===== src/rtl/hb_pkg.sv =====
// Shared constants, default coefficient table, FSM state type and channel-width helper
// for the hb_decim halfband decimator.
package hb_pkg;

  localparam int COEF_W_DEFAULT = 18;

  // Outermost pair first; 1212 - 8020 + 39576 = 32768 = 0.25 in Q1.17.
  localparam logic signed [COEF_W_DEFAULT-1:0] HB_COEFS_11 [3] =
    '{18'sd1212, -18'sd8020, 18'sd39576};

  typedef enum logic [1:0] {
    ST_IDLE   = 2'd0,
    ST_PAIR   = 2'd1,
    ST_CENTER = 2'd2,
    ST_ROUND  = 2'd3
  } hb_state_t;

  function automatic int ch_w(input int nch);
    return (nch > 1) ? $clog2(nch) : 1;
  endfunction

endpackage


===== src/rtl/hb_delay_bank.sv =====
// Per-channel NTAPS-deep sample lines (index 0 = newest) with one shift port and two
// read taps: tap A reads line[2p] or the centre, tap B reads the mirrored line[NTAPS-1-2p].
module hb_delay_bank #(
  parameter int DATA_W = 16,
  parameter int NTAPS  = 11,
  parameter int NCH    = 2,
  parameter int CH_W   = 1,
  parameter int PW     = 2
) (
  input  logic                     clk,
  input  logic                     reset,
  input  logic                     shift_en_i,
  input  logic [CH_W-1:0]          shift_ch_i,
  input  logic signed [DATA_W-1:0] shift_data_i,
  input  logic [CH_W-1:0]          rd_ch_i,
  input  logic [PW-1:0]            rd_pair_i,
  input  logic                     rd_center_i,
  output logic signed [DATA_W-1:0] tap_a_o,
  output logic signed [DATA_W-1:0] tap_b_o
);

  localparam int TW = $clog2(NTAPS);

  logic signed [DATA_W-1:0] line_q [NCH][NTAPS];
  logic [TW-1:0]            idx_a_s;
  logic [TW-1:0]            idx_b_s;

  always_ff @(posedge clk) begin
    if (reset) begin
      for (int c = 0; c < NCH; c++) begin
        for (int t = 0; t < NTAPS; t++) begin
          line_q[c][t] <= '0;
        end
      end
    end else if (shift_en_i) begin
      line_q[shift_ch_i][0] <= shift_data_i;
      for (int t = 1; t < NTAPS; t++) begin
        line_q[shift_ch_i][t] <= line_q[shift_ch_i][t-1];
      end
    end
  end

  always_comb begin
    if (rd_center_i) begin
      idx_a_s = TW'((NTAPS - 1) / 2);
    end else begin
      idx_a_s = TW'(2 * int'(rd_pair_i));
    end
    idx_b_s = TW'(NTAPS - 1 - 2 * int'(rd_pair_i));
    tap_a_o = line_q[rd_ch_i][idx_a_s];
    tap_b_o = line_q[rd_ch_i][idx_b_s];
  end

endmodule


===== src/rtl/hb_decim.sv =====
// Multi-channel halfband decimate-by-2 FIR: one serial symmetric MAC shared by all
// time-interleaved channels, with round-half-up, saturation, bypass and overrun flag.
module hb_decim
  import hb_pkg::*;
#(
  parameter int DATA_W = 16,
  parameter int COEF_W = COEF_W_DEFAULT,
  parameter int NTAPS  = 11,
  parameter int NCH    = 2,
  parameter logic signed [COEF_W-1:0] COEFS [(NTAPS+1)/4] = HB_COEFS_11,
  localparam int CH_W  = ch_w(NCH)
) (
  input  logic                     clk,
  input  logic                     reset,
  input  logic signed [DATA_W-1:0] x_in,
  input  logic [CH_W-1:0]          x_in_ch,
  input  logic                     x_in_valid,
  input  logic                     bypass,
  output logic signed [DATA_W-1:0] y_out,
  output logic [CH_W-1:0]          y_out_ch,
  output logic                     y_out_valid,
  output logic                     busy,
  output logic                     overrun
);

  localparam int NPAIRS = (NTAPS + 1) / 4;
  localparam int PW     = (NPAIRS > 1) ? $clog2(NPAIRS) : 1;
  localparam int ACC_W  = DATA_W + COEF_W + $clog2(NPAIRS) + 2;
  localparam int PROD_W = COEF_W + DATA_W + 1;
  localparam logic signed [ACC_W-1:0] HALF  =
    {{(ACC_W-COEF_W+1){1'b0}}, 1'b1, {(COEF_W-2){1'b0}}};
  localparam logic signed [ACC_W-1:0] Y_MAX =
    {{(ACC_W-DATA_W+1){1'b0}}, {(DATA_W-1){1'b1}}};
  localparam logic signed [ACC_W-1:0] Y_MIN = ~Y_MAX;

  hb_state_t                 state_q;
  logic [PW-1:0]             p_q;
  logic [CH_W-1:0]           ch_q;
  logic signed [ACC_W-1:0]   acc_q, acc_d;
  logic [NCH-1:0]            phase_q;
  logic signed [DATA_W-1:0]  y_out_q, y_sat_d;
  logic [CH_W-1:0]           y_ch_q;
  logic                      y_valid_q, busy_q, overrun_q;

  logic                      accept_s, trigger_s;
  logic signed [DATA_W-1:0]  tap_a_s, tap_b_s;
  logic signed [DATA_W:0]    pre_s;
  logic signed [COEF_W-1:0]  coef_s;
  logic signed [PROD_W-1:0]  prod_s;
  logic signed [ACC_W-1:0]   term_s, rnd_s, shr_s;

  assign accept_s  = x_in_valid && !busy_q && (int'(x_in_ch) < NCH);
  assign trigger_s = accept_s && phase_q[x_in_ch];

  hb_delay_bank #(
    .DATA_W(DATA_W), .NTAPS(NTAPS), .NCH(NCH), .CH_W(CH_W), .PW(PW)
  ) u_bank (
    .clk          (clk),
    .reset        (reset),
    .shift_en_i   (accept_s),
    .shift_ch_i   (x_in_ch),
    .shift_data_i (x_in),
    .rd_ch_i      (ch_q),
    .rd_pair_i    (p_q),
    .rd_center_i  (state_q == ST_CENTER),
    .tap_a_o      (tap_a_s),
    .tap_b_o      (tap_b_s)
  );

  always_comb begin
    pre_s  = {tap_a_s[DATA_W-1], tap_a_s} + {tap_b_s[DATA_W-1], tap_b_s};
    coef_s = COEFS[p_q];
    prod_s = coef_s * pre_s;
    case (state_q)
      ST_PAIR:   term_s = {{(ACC_W-PROD_W){prod_s[PROD_W-1]}}, prod_s};
      // Centre tap is exactly 0.5, so it is a shift rather than a multiply.
      ST_CENTER: term_s = {{(ACC_W-DATA_W-COEF_W+2){tap_a_s[DATA_W-1]}}, tap_a_s,
                           {(COEF_W-2){1'b0}}};
      default:   term_s = '0;
    endcase
    acc_d = acc_q + term_s;
  end

  always_comb begin
    rnd_s = acc_q + HALF;
    shr_s = rnd_s >>> (COEF_W - 1);
    if (shr_s > Y_MAX) begin
      y_sat_d = {1'b0, {(DATA_W-1){1'b1}}};
    end else if (shr_s < Y_MIN) begin
      y_sat_d = {1'b1, {(DATA_W-1){1'b0}}};
    end else begin
      y_sat_d = shr_s[DATA_W-1:0];
    end
  end

  always_ff @(posedge clk) begin
    if (reset) begin
      state_q   <= ST_IDLE;
      p_q       <= '0;
      ch_q      <= '0;
      acc_q     <= '0;
      phase_q   <= '0;
      y_out_q   <= '0;
      y_ch_q    <= '0;
      y_valid_q <= 1'b0;
      busy_q    <= 1'b0;
      overrun_q <= 1'b0;
    end else begin
      y_valid_q <= 1'b0;
      if (x_in_valid && busy_q) overrun_q <= 1'b1;
      if (accept_s) phase_q[x_in_ch] <= ~phase_q[x_in_ch];
      case (state_q)
        ST_IDLE: begin
          if (trigger_s) begin
            ch_q <= x_in_ch;
            if (bypass) begin
              y_out_q   <= x_in;
              y_ch_q    <= x_in_ch;
              y_valid_q <= 1'b1;
            end else begin
              state_q <= ST_PAIR;
              p_q     <= '0;
              acc_q   <= '0;
              busy_q  <= 1'b1;
            end
          end
        end
        ST_PAIR: begin
          acc_q <= acc_d;
          if (p_q == PW'(NPAIRS - 1)) state_q <= ST_CENTER;
          else p_q <= p_q + 1'b1;
        end
        ST_CENTER: begin
          acc_q   <= acc_d;
          state_q <= ST_ROUND;
        end
        ST_ROUND: begin
          y_out_q   <= y_sat_d;
          y_ch_q    <= ch_q;
          y_valid_q <= 1'b1;
          busy_q    <= 1'b0;
          state_q   <= ST_IDLE;
        end
        default: begin
          state_q <= ST_IDLE;
          busy_q  <= 1'b0;
        end
      endcase
    end
  end

  assign y_out       = y_out_q;
  assign y_out_ch    = y_ch_q;
  assign y_out_valid = y_valid_q;
  assign busy        = busy_q;
  assign overrun     = overrun_q;

endmodule


===== config.mk =====
export PLATFORM = asap7
export DESIGN_NAME = hb_decim
export DESIGN_NICKNAME = d
export VERILOG_FILES = /design/src/rtl/hb_pkg.sv /design/src/rtl/hb_delay_bank.sv /design/src/rtl/hb_decim.sv
export SDC_FILE = /design/constraint.sdc
export NUM_CORES = 1
export LEC_CHECK = 0
export BUFFER_PORTS_ARGS = -buffer_cell BUFx2_ASAP7_75t_R
export CAP_MARGIN = 20
export CORE_MARGIN = 1.5
export CORE_UTILIZATION = 35
export CORNER = TC
export CTS_BUF_LIST = BUFx4_ASAP7_75t_R BUFx8_ASAP7_75t_R BUFx16f_ASAP7_75t_R
export DETAILED_ROUTE_END_ITERATION = 6
export GPL_ROUTABILITY_DRIVEN = 0
export PLACE_DENSITY = 0.53
export SKIP_LAST_GASP = 1
export SYNTH_ARGS = -nofsm -noshare
export SYNTH_HDL_FRONTEND = slang
export SYNTH_SLANG_ARGS = --single-unit

===== constraint.sdc =====
# times in ps, capacitances in fF
create_clock -name clk -period 1520 [get_ports clk]
set_input_delay 228 -clock clk [delete_from_list [all_inputs] [get_ports clk]]
set_output_delay 228 -clock clk [all_outputs]
set_load 5 [all_outputs]

==> results of run 1 <==
## power by group
part / internal [W] / leakage (nW) / switching (W) / total [W]
Sequential: 0.000349 / 92.4 / 0.0000173 / 0.000367
Clock: 0.000120 / 14.7 / 0.000125 / 0.000245
Combinational: 0.000981 / 371 / 0.00102 / 0.00201
Total: 0.00145 / 478 / 0.00117 / 0.00262
## cell usage after synthesis (all sizes together) (67+ instances only)
library cell / number
NAND2: 376
OR2: 68
OA211: 252
AND3: 93
XOR2: 67
AO21: 193
AND2: 157
FA: 120
OR3: 71
OA21: 146
NOR2: 96
XNOR2: 155
DFFHQN: 416
OAI22: 172
BUF: 251
INV: 380
## cell families after synthesis
kind of cell    count (synthesis)  synth area share, %
simple gates                  925                 19.0
buf+inv                       631                 8.34
compound gates               1058                 29.3
xor+xnor                      222                 8.16
flops                         416                 27.7
fa+ha+maj                     181                 7.43
## how the worst max path moves through the flow
stage               startpoint        end  slack (ps)  cells after the start
floorplan               p_q[0]  acc_q[35]         -68                     51
global placement     flip-flop  acc_q[33]         -22                     44
detailed placement   flip-flop  acc_q[34]         -31                     45
CTS                  flip-flop  acc_q[36]          -1                     51
global route         flip-flop  acc_q[35]         -58                     47
finish               flip-flop  acc_q[35]         -11                     46
## cell usage in the layout (no fill, tap or decap), types with 6 or more instances in the layout
| cell | netlist | layout |
|---|---|---|
| AND4x1 | 16 | 16 |
| AO22x2 | 0 | 6 |
| OR3x1 | 71 | 70 |
| OAI22x1 | 172 | 172 |
| BUFx16f | 0 | 23 |
| BUFx3 | 12 | 368 |
| FAx1 | 120 | 120 |
| OA31x2 | 14 | 14 |
| AOI211x1 | 25 | 25 |
| NAND2x1 | 376 | 371 |
| AO21x1 | 191 | 189 |
| OR5x1 | 6 | 6 |
| AO31x2 | 9 | 9 |
| AOI21x1 | 25 | 25 |
| AO221x1 | 26 | 25 |
| AO22x1 | 56 | 50 |
| AND3x1 | 93 | 89 |
| AND2x4 | 2 | 9 |
| OAI21x1 | 58 | 58 |
| INVx1 | 376 | 373 |
| BUFx6f | 8 | 39 |
| NAND3x1 | 8 | 8 |
| AO32x1 | 42 | 42 |
| XOR2x2 | 67 | 67 |
| BUFx2 | 225 | 41 |
| OA22x2 | 12 | 12 |
| MAJx2 | 61 | 61 |
| XNOR2x2 | 151 | 151 |
| OA21x2 | 146 | 146 |
| INVx2 | 3 | 7 |
| NOR2x1 | 96 | 94 |
| BUFx12f | 3 | 8 |
| AND2x2 | 155 | 148 |
| AOI22x1 | 13 | 13 |
| OR2x2 | 68 | 68 |
| OR4x1 | 21 | 21 |
| OA211x2 | 252 | 252 |
| NOR3x1 | 9 | 9 |
| DFFHQNx1 | 416 | 413 |
## metrics by stage
| stage | setup TNS [ps] | std cells | cell area [sq um] | hold WS (ps) |
|---|---|---|---|---|
| after detailed placement | -234 | 3908 | 464 | 53.0 |
| final | -17.3 | 4012 | 483 | 47.4 |
| after CTS | -0.975 | 3976 | 478 | 42.1 |
| after global placement | -149 | 3908 | 464 | 51.8 |
| after floorplan | -440 | 3433 | 439 | 51.1 |
| after global routing | -433 | 4012 | 483 | 48.7 |
## timing repair
action                                  4_1_cts  5_1_grt
hold endpoints to repair                      0        0
endpoints found under the setup margin       11       14
pin swaps                                    38       71
cloned                                        1        2
setup buffers                                30       35
resized for setup                            31       34
## layer usage
layer | up-vias | share of wire (%) | wire length, um | track usage [%]
M3 | 1313 | 51 | 5820 | 18.9
M2 | 18800 | 41 | 4770 | 22.6
M7 | - | 0 | 0 | 0
M4 | 103 | 6.5 | 749 | 0.972
M5 | 0 | 1.5 | 167 | 0.974
M1 | 12000 | - | - | -
M6 | 0 | 0 | 0 | 0
## registers in the layout, summed over array words and instances, names as in the netlist, named ones only
signal and cells:
u_bank.line_q 352, acc_q 36, y_out 16, p_q 2, phase_q 2, state_q 2
busy 1, ch_q 1, overrun 1, y_out_ch 1, y_out_valid 1
## worst register-to-register path, delay by kind of cell, from the launching register on
kind	cells	stage delay, ps
buffers and inverters	10	259
flip-flops	1	84
adder cells (fa/ha/maj)	7	330
AO/OA/AOI/OAI	16	466
XOR/XNOR	2	72
AND/OR/NAND/NOR	11	306
## layout make-up
type / instances / area share (%)
multi-input cells: 2386 / 58.2
flip-flops and latches: 416 / 25.1
repair buffers: 462 / 9.13
inverters: 380 / 3.53
well taps: 326 / 1.97
clock buffers: 28 / 1.69
clock inverters: 14 / 0.335
==> flow_metrics.tcl, run 1 <==
set metrics [dict create \
    outcome "complete, but fails checks" \
    violations "negative setup slack" \
    area_growth_pct 10.4 \
    slew_violations 0 \
    synth.distinct_cells 50 \
    track_usage_pct 9.02 \
    diodes 0 \
    fin_nets 3810 \
    cp_slowest_cell "DFFHQNx3" \
    rsz0062_at_grt "true" \
    r2r_slack_ps -11 \
    min_to "u_bank.line_q[0][42]" \
    cp-end-kind "flip-flop" \
    io_pins 41 \
    r2r_cells 46 \
    synth.area.top_cells "DFFHQNx1 (28%), NAND2x1 (7.5%), OA211x2 (6.7%)" \
    grt_max_degree 133 \
    syn_area_sq_um 437 \
    cp_num_buf_inv 10 \
    grt_overflow 0 \
    synth_ff_type "DFFHQNx1" \
    crit_type "reg2reg" \
    portBuffers 40 \
    yosys.area.top_type "DFFHQNx1" \
    die_x_um 38.3 \
    first_global_vias 27700 \
    worstMarginPinSlew_ps 317 \
    hp-class "reg2reg" \
    setup_viol 3 \
    seqCellArea_sq_um 121 \
    max-cap-violations 0 \
    critPathRequiredTime_ps 1604 \
    power_w 0.00262 \
    multi_input_area_sq_um 281 \
    ys_warn_count 1 \
    die_area_sq_mm 0.00147 \
    async_flop_share_pct 0 \
    die_h_um 38.3 \
    ant_nets 0 \
    hold_viol 0 \
    postSynthCellCount 3433 \
    cts_sinks 416 \
    r2r_end "acc_q[35]" \
    cp_slowest_stage_delay_ps 84 \
    avgSynthCellArea_sq_um 0.127 \
    cts_hold_buffers 0 \
    drt_iter0_drc 780 \
    synth_top_area_share_pct 27.7 \
    fill_cells 6122 \
    num_rows 130 \
    fmax_ghz 0.653 \
    power.leakage_nw 478 \
    drt-total-wl_um 11500 \
    cts_buffers 23 \
    first_pass_iters 4 \
    worst_slack_ps -11.4 \
    cp-start-kind "flip-flop" \
    drive_gt1_share_pct 40.3 \
    period_needed_ps 1531 \
    clk_latency_ps 106 \
    peakVddDrop_mv 4.18 \
    synth_seq_cells 416 \
    min_from "u_bank.line_q[0][58]" \
    core_sq_mm 0.00124 \
    vias 32200 \
    cts_max_level 1 \
    grt_pass1_wl_um 16800 \
    slew_headroom_pct 0.795 \
    dp_slack_ps -31.3 \
    synth-seq-area-share_pct 27.7 \
    wl_per_cell_um 2.87 \
    critPathMaxFanout 17 \
    cts_root_buf "BUFx8" \
    drc 0 \
    fin_worst_skew_ps 14.3 \
    crit_path_frequent_cell "FAx1" \
    clock_tree.buffer_depth 3 \
    vias_per_cell 8.03 \
    crit_arrival_ps 1616 \
    place_hpwl_um 8700 \
    p_per_area_mw_per_mm2 5420 \
    synth_nets 3574 \
    start_util_pct 35.3 \
    final_util_pct 38.9 \
    fin_crit_sh_pct 101 \
    critPathTopFamily "compound AO/OA/AOI/OAI gates" \
    clk_pin_slew_ps 23 \
    worstHoldPathCells 1 \
    cts_tree "built" \
]
Power figures use the tool's default switching activity.
==> run 2, diff against run 1 <==
clock period = 1350 ps   (was 1520 ps; I/O delays follow)
==> flow_metrics.tcl, run 2 (same netlist as run 1, synthesis figures left out) <==
set metrics [dict create \
    violations "negative setup slack" \
    place_hpwl_um 8930 \
    die_x_um 38.3 \
    hold_viol 0 \
    clk_pin_slew_ps 20 \
    fill_cells 6262 \
    place_area_sq_um 496 \
    r2r_cells 46 \
    cts_max_level 1 \
    vias_per_cell 7.69 \
    slew_violations 0 \
    crit_arrival_ps 1566 \
    regMostFlops "u_bank.line_q" \
    cp-end-kind "flip-flop" \
    vias 33500 \
    gr-max-usage-layer "M2" \
    peakVddDrop_mv 5.62 \
    worstSetupEndpoint "acc_q[36]" \
    hp-class "reg2reg" \
    cts_root_buf "BUFx8" \
    drc 0 \
    cp_slowest_cell "DFFHQNx3" \
    power.leakage_nw 535 \
    num_rows 130 \
    clk_latency_ps 109 \
    ant_nets 0 \
    grtUsagem2_pct 23.0 \
    slew_headroom_pct 13.2 \
    diodes 0 \
    cts_hold_buffers 0 \
    m2_length_um 4900 \
    drt_iter0_drc 668 \
    max-cap-violations 0 \
    outcome "complete, but fails checks" \
    critPathRequiredTime_ps 1428 \
    critPathMaxFanout 6 \
    first_pass_iters 4 \
    r2r_slack_ps -138 \
    setup_viol 18 \
    fmax_ghz 0.672 \
    wl_m3_um 5680 \
    crit_path_frequent_cell "FAx1" \
    final_area_sq_um 513 \
    first_global_vias 29400 \
    dp_cells 4266 \
    cp_slowest_stage_delay_ps 74 \
    r2r_end "acc_q[36]" \
    grt_pass1_wl_um 17100 \
    cts_buffers 24 \
    grt_max_degree 119 \
    final_cell_count_no_fill 4358 \
    cp-start-kind "flip-flop" \
    p_per_area_mw_per_mm2 6160 \
    worstMarginPinSlew_ps 278 \
    die_h_um 38.3 \
    final_common_cell "BUFx3" \
    drt-total-wl_um 11600 \
    largest_reg_flops 352 \
    multi_input_area_sq_um 280 \
    io_pins 41 \
    rsz0062_at_grt "true" \
    fin_nets 4155 \
    clock_tree.buffer_depth 3 \
    route.m4.wl_um 794 \
    area_growth_pct 17.2 \
    fin_worst_skew_ps 16.9 \
    track_usage_pct 9.18 \
    cts_sinks 416 \
    crit_type "reg2reg" \
    wl_per_cell_um 2.65 \
    die_area_sq_mm 0.00147 \
    start_util_pct 35.3 \
    final_cell_mix "BUFx3 (708), DFFHQNx1 (413), NAND2x1 (373)" \
    worst_slack_ps -138 \
    period_needed_ps 1488 \
    core_sq_mm 0.00124 \
    portBuffers 40 \
    fin_crit_sh_pct 110 \
    seqCellArea_sq_um 121 \
    use_m4_pct 1.34 \
    grt_overflow 0 \
    cts_tree "built" \
    m3_usage_pct 18.9 \
    drive_gt1_share_pct 45.2 \
]
run 2: cell types whose count changed in the layout (fill, tap and decap cells not counted), sizes merged:
cell	change
INV	-6
BUF	+350
CKINVDC	+1
AND2	+1
run 2: area by class of cell:
type                    count  area share (%)
multi-input cells        2387            54.6
flip-flops and latches    416            23.7
well taps                 326            1.85
clock inverters             9           0.336
inverters                 380            3.31
repair buffers            805            14.4
clock buffers              35            1.75
run 2: routing by layer:
| layer | up-vias | part of all wire, % |
|---|---|---|
| M5 | 0 | 1.6 |
| M7 | - | 0 |
| M2 | 19300 | 42 |
| M6 | 0 | 0 |
| M4 | 114 | 6.9 |
| M3 | 1354 | 49 |
| M1 | 12700 | - |
run 2: stage by stage:
| step | total power [W] | hold slack [ps] | util [%] | worst slack (ps) | TNS [ps] |
|---|---|---|---|---|---|
| 6_report | 0.00316 | 45.6 | 41.3 | -138 | -1777 |
| 5_1_grt | 0.00328 | 46.5 | 41.3 | -191 | -2764 |
| 4_1_cts | 0.00316 | 39.0 | 41.2 | -141 | -1752 |
| 3_5_place_dp | 0.00287 | 52.3 | 40.0 | -198 | -2612 |
| 3_3_place_gp | 0.00286 | 52.0 | 40.0 | -189 | -2476 |
| 2_1_floorplan | 0.00209 | 51.1 | - | -238 | -3081 |
run 2: timing repair:
item | in CTS | in global routing
resized for setup | 30 | 15
setup endpoints to repair | 19 | 21
pin swaps | 52 | 24
cloned | 4 | 0
hold endpoints to repair | 0 | 0
setup buffers | 31 | 14
run 2: critical path: cells and delay by family (launching register included):
| kind | cells | cell delay, ps |
|---|---|---|
| AO/OA/AOI/OAI | 17 | 457 |
| adder cells (fa/ha/maj) | 12 | 423 |
| XOR/XNOR | 6 | 213 |
| buffers and inverters | 6 | 143 |
| AND/OR/NAND/NOR | 5 | 143 |
| flip-flops | 1 | 74 |
run 2: worst min-delay path by stage:
stage / end / slack, ps / depth (start not counted) / startpoint
floorplan: acc_q[11] / 51 / 1 / acc_q[11]
global placement: u_bank.line_q[0][145] / 52 / 1 / u_bank.line_q[0][161]
detailed placement: u_bank.line_q[0][158] / 52 / 1 / u_bank.line_q[0][174]
CTS: u_bank.line_q[0][100] / 39 / 1 / u_bank.line_q[0][116]
global route: u_bank.line_q[0][135] / 46 / 1 / u_bank.line_q[0][151]
finish: u_bank.line_q[0][135] / 46 / 1 / u_bank.line_q[0][151]
run 2: report_power, final:
part,total (W),internal [W],switching [W],leakage [nW]
Combinational,0.00246,0.00128,0.00118,428
Clock,0.000285,0.000144,0.000141,15.3
Sequential,0.000413,0.000394,0.0000192,92.4
==> run 3, diff against run 2 <==
CAP_MARGIN = 0   (was 20)
SYNTH_HIERARCHICAL = 1   (was default)
SYNTH_MINIMUM_KEEP_SIZE = 0   (was default)
==> flow_metrics.tcl, run 3 <==
set metrics [dict create \
    final_cell_mix "BUFx3 (681), INVx1 (463), DFFHQNx1 (413)" \
    period_needed_ps 1602 \
    cts_sinks 415 \
    synth-xor-area-share_pct 7.56 \
    outcome "complete, but fails checks" \
    yosys.area.top_type "DFFHQNx1" \
    synth-compound-area-share_pct 31.0 \
    setup_viol 21 \
    clk_pin_slew_ps 17 \
    regMostFlops "u_bank/line_q" \
    synth_seq_cells 415 \
    fmax_ghz 0.624 \
    start_util_pct 35.4 \
    synth.area.top_cells "DFFHQNx1 (27%), OA21x2 (6.8%), AO21x1 (6.2%)" \
    fin_worst_skew_ps 10.9 \
    ys_warn_count 33 \
    drt-total-wl_um 11800 \
    first_global_vias 31000 \
    critPathRequiredTime_ps 1433 \
    vias_per_cell 7.58 \
    core_sq_mm 0.00128 \
    grt_pass1_wl_um 17600 \
    cts_max_level 1 \
    portBuffers 40 \
    num_rows 132 \
    drive_gt1_share_pct 41.9 \
    yosysMostFrequentCell "INVx1" \
    postSynthCellCount 3725 \
    diodes 0 \
    syn_area_sq_um 454 \
    cts_tree "built" \
    synth_fa_ha_area_share_pct 7.41 \
    fill_cells 6439 \
    cp-start-kind "flip-flop" \
    final_area_sq_um 523 \
    synth_top_area_share_pct 26.7 \
    synth_nets 3869 \
    critPathMaxFanout 8 \
    die_h_um 39.0 \
    wl_per_cell_um 2.58 \
    max-cap-violations 0 \
    violations "max-slew violations, negative setup slack" \
    drt_iter0_drc 646 \
    io_pins 41 \
    fin_nets 4389 \
    place_hpwl_um 8870 \
    crit_path_frequent_cell "MAJx2" \
    cp_slowest_stage_delay_ps 72 \
    avgSynthCellArea_sq_um 0.122 \
    cp_slowest_cell "DFFHQNx2" \
    crit_arrival_ps 1684 \
    async_flop_share_pct 0 \
    worst_slack_ps -252 \
    drc 0 \
    hold_viol 0 \
    track_usage_pct 9.04 \
    yosys-top-cells-count "INVx1 (471), DFFHQNx1 (415), AO21x1 (324)" \
    die_x_um 39.0 \
    cts_buffers 24 \
    die_area_sq_mm 0.00152 \
    seqCellArea_sq_um 121 \
    synth.distinct_cells 53 \
    vias 34800 \
    clock_tree.buffer_depth 3 \
    grt_max_degree 141 \
    final_common_cell "BUFx3" \
    multi_input_area_sq_um 291 \
    first_pass_iters 4 \
    clk_latency_ps 99 \
    place_area_sq_um 507 \
    ant_nets 0 \
    hp-class "reg2reg" \
    cts_root_buf "BUFx8" \
    crit_type "reg2reg" \
    slew_violations 70 \
    synth-seq-area-share_pct 26.7 \
    grt_overflow 0 \
    rsz0062_at_grt "true" \
    cp-end-kind "flip-flop" \
    slew_headroom_pct -13.3 \
    largest_reg_flops 352 \
    synth_ff_type "DFFHQNx1" \
    synth-simple-area-share_pct 17.8 \
    worstMarginPinSlew_ps 362 \
    fin_crit_sh_pct 119 \
    area_growth_pct 15.2 \
    synth_comb_area_leader "compound AO/OA/AOI/OAI gates" \
]
[run 3: cell types whose count changed in the layout (fill, tap and decap cells not counted), sizes merged, moves of 20 or more]
| cell | previous run | this run |
|---|---|---|
| NAND2 | 376 | 157 |
| OAI21 | 58 | 226 |
| OAI22 | 172 | 14 |
| OA21 | 146 | 301 |
| OR3 | 71 | 224 |
| OA211 | 252 | 108 |
| AO21 | 193 | 327 |
| INV | 386 | 486 |
| AOI21 | 25 | 99 |
| AND3 | 93 | 158 |
| BUF | 840 | 802 |
| AO22 | 56 | 27 |
| AND2 | 158 | 138 |
[run 3: through the flow]
stage | util, % | cells | TNS [ps] | setup WS [ps] | hold slack [ps]
final | 40.8 | 4594 | -3730 | -252 | 42.1
after global routing | 40.8 | 4594 | -4788 | -292 | 42.7
after CTS | 40.7 | 4578 | -3541 | -252 | 42.8
after detailed placement | 39.6 | 4511 | -4357 | -281 | 51.1
after global placement | 39.6 | 4511 | -4390 | -282 | 50.5
after floorplan | - | 3725 | -6248 | -374 | 50.2
[run 3: worst paths after layout]
check / from / end / slack, ps / cells past startpoint
worst min-delay path: u_bank/line_q[0][148] / u_bank/line_q[0][132] / 42 / 1
worst min register to register: u_bank/line_q[0][148] / u_bank/line_q[0][132] / 42 / 1
worst max register to register: p_q[0] / acc_q[34] / -252 / 49
worst max-delay path: p_q[0] / acc_q[34] / -252 / 49
[run 3: cell type report]
class | count | area share (%)
multi-input cells | 2558 | 55.5
flip-flops and latches | 415 | 23.1
repair buffers | 770 | 13.4
inverters | 476 | 4.06
well taps | 331 | 1.84
clock buffers | 32 | 1.75
clock inverters | 12 | 0.256
[run 3: worst max-delay path, delay by kind of cell, from the launching register on]
family,cells,cell delay (ps)
AO/OA/AOI/OAI,15,420
XOR/XNOR,6,241
buffers and inverters,6,157
flip-flops,1,72
AND/OR/NAND/NOR,12,316
adder cells (fa/ha/maj),10,364
[run 3: layer usage]
layer,vias to the layer above,wire length [um],global-route usage [%],part of all wire [%]
M7,-,0,0,0
M3,1374,5940,18.9,50
M4,96,753,1.22,6.4
M1,13400,-,-,-
M6,0,0,0,0
M2,19900,4970,22.4,42
M5,0,175,0.959,1.5
[run 3: cells by family (layout without fill, tap and decap cells)]
kind of cell,count (synthesis),count (layout)
AO/OA/AOI/OAI,1257,1257
AND/OR/NAND/NOR,900,900
buffers and inverters,752,1290
flip-flops,415,415
XOR/XNOR,213,213
adder cells (fa/ha/maj),188,188
[run 3: what timing repair did]
item / in CTS / in global routing
resized for setup: 23 / 19
setup buffers: 22 / 15
gates cloned: 1 / 1
hold buffers: 0 / 0
pin swaps: 44 / 58
setup endpoints to repair: 21 / 22
Power of run 3 is left out: the tool's default activity adds up to more than one toggle a clock period on the data nets, which glitch-free logic cannot reach.
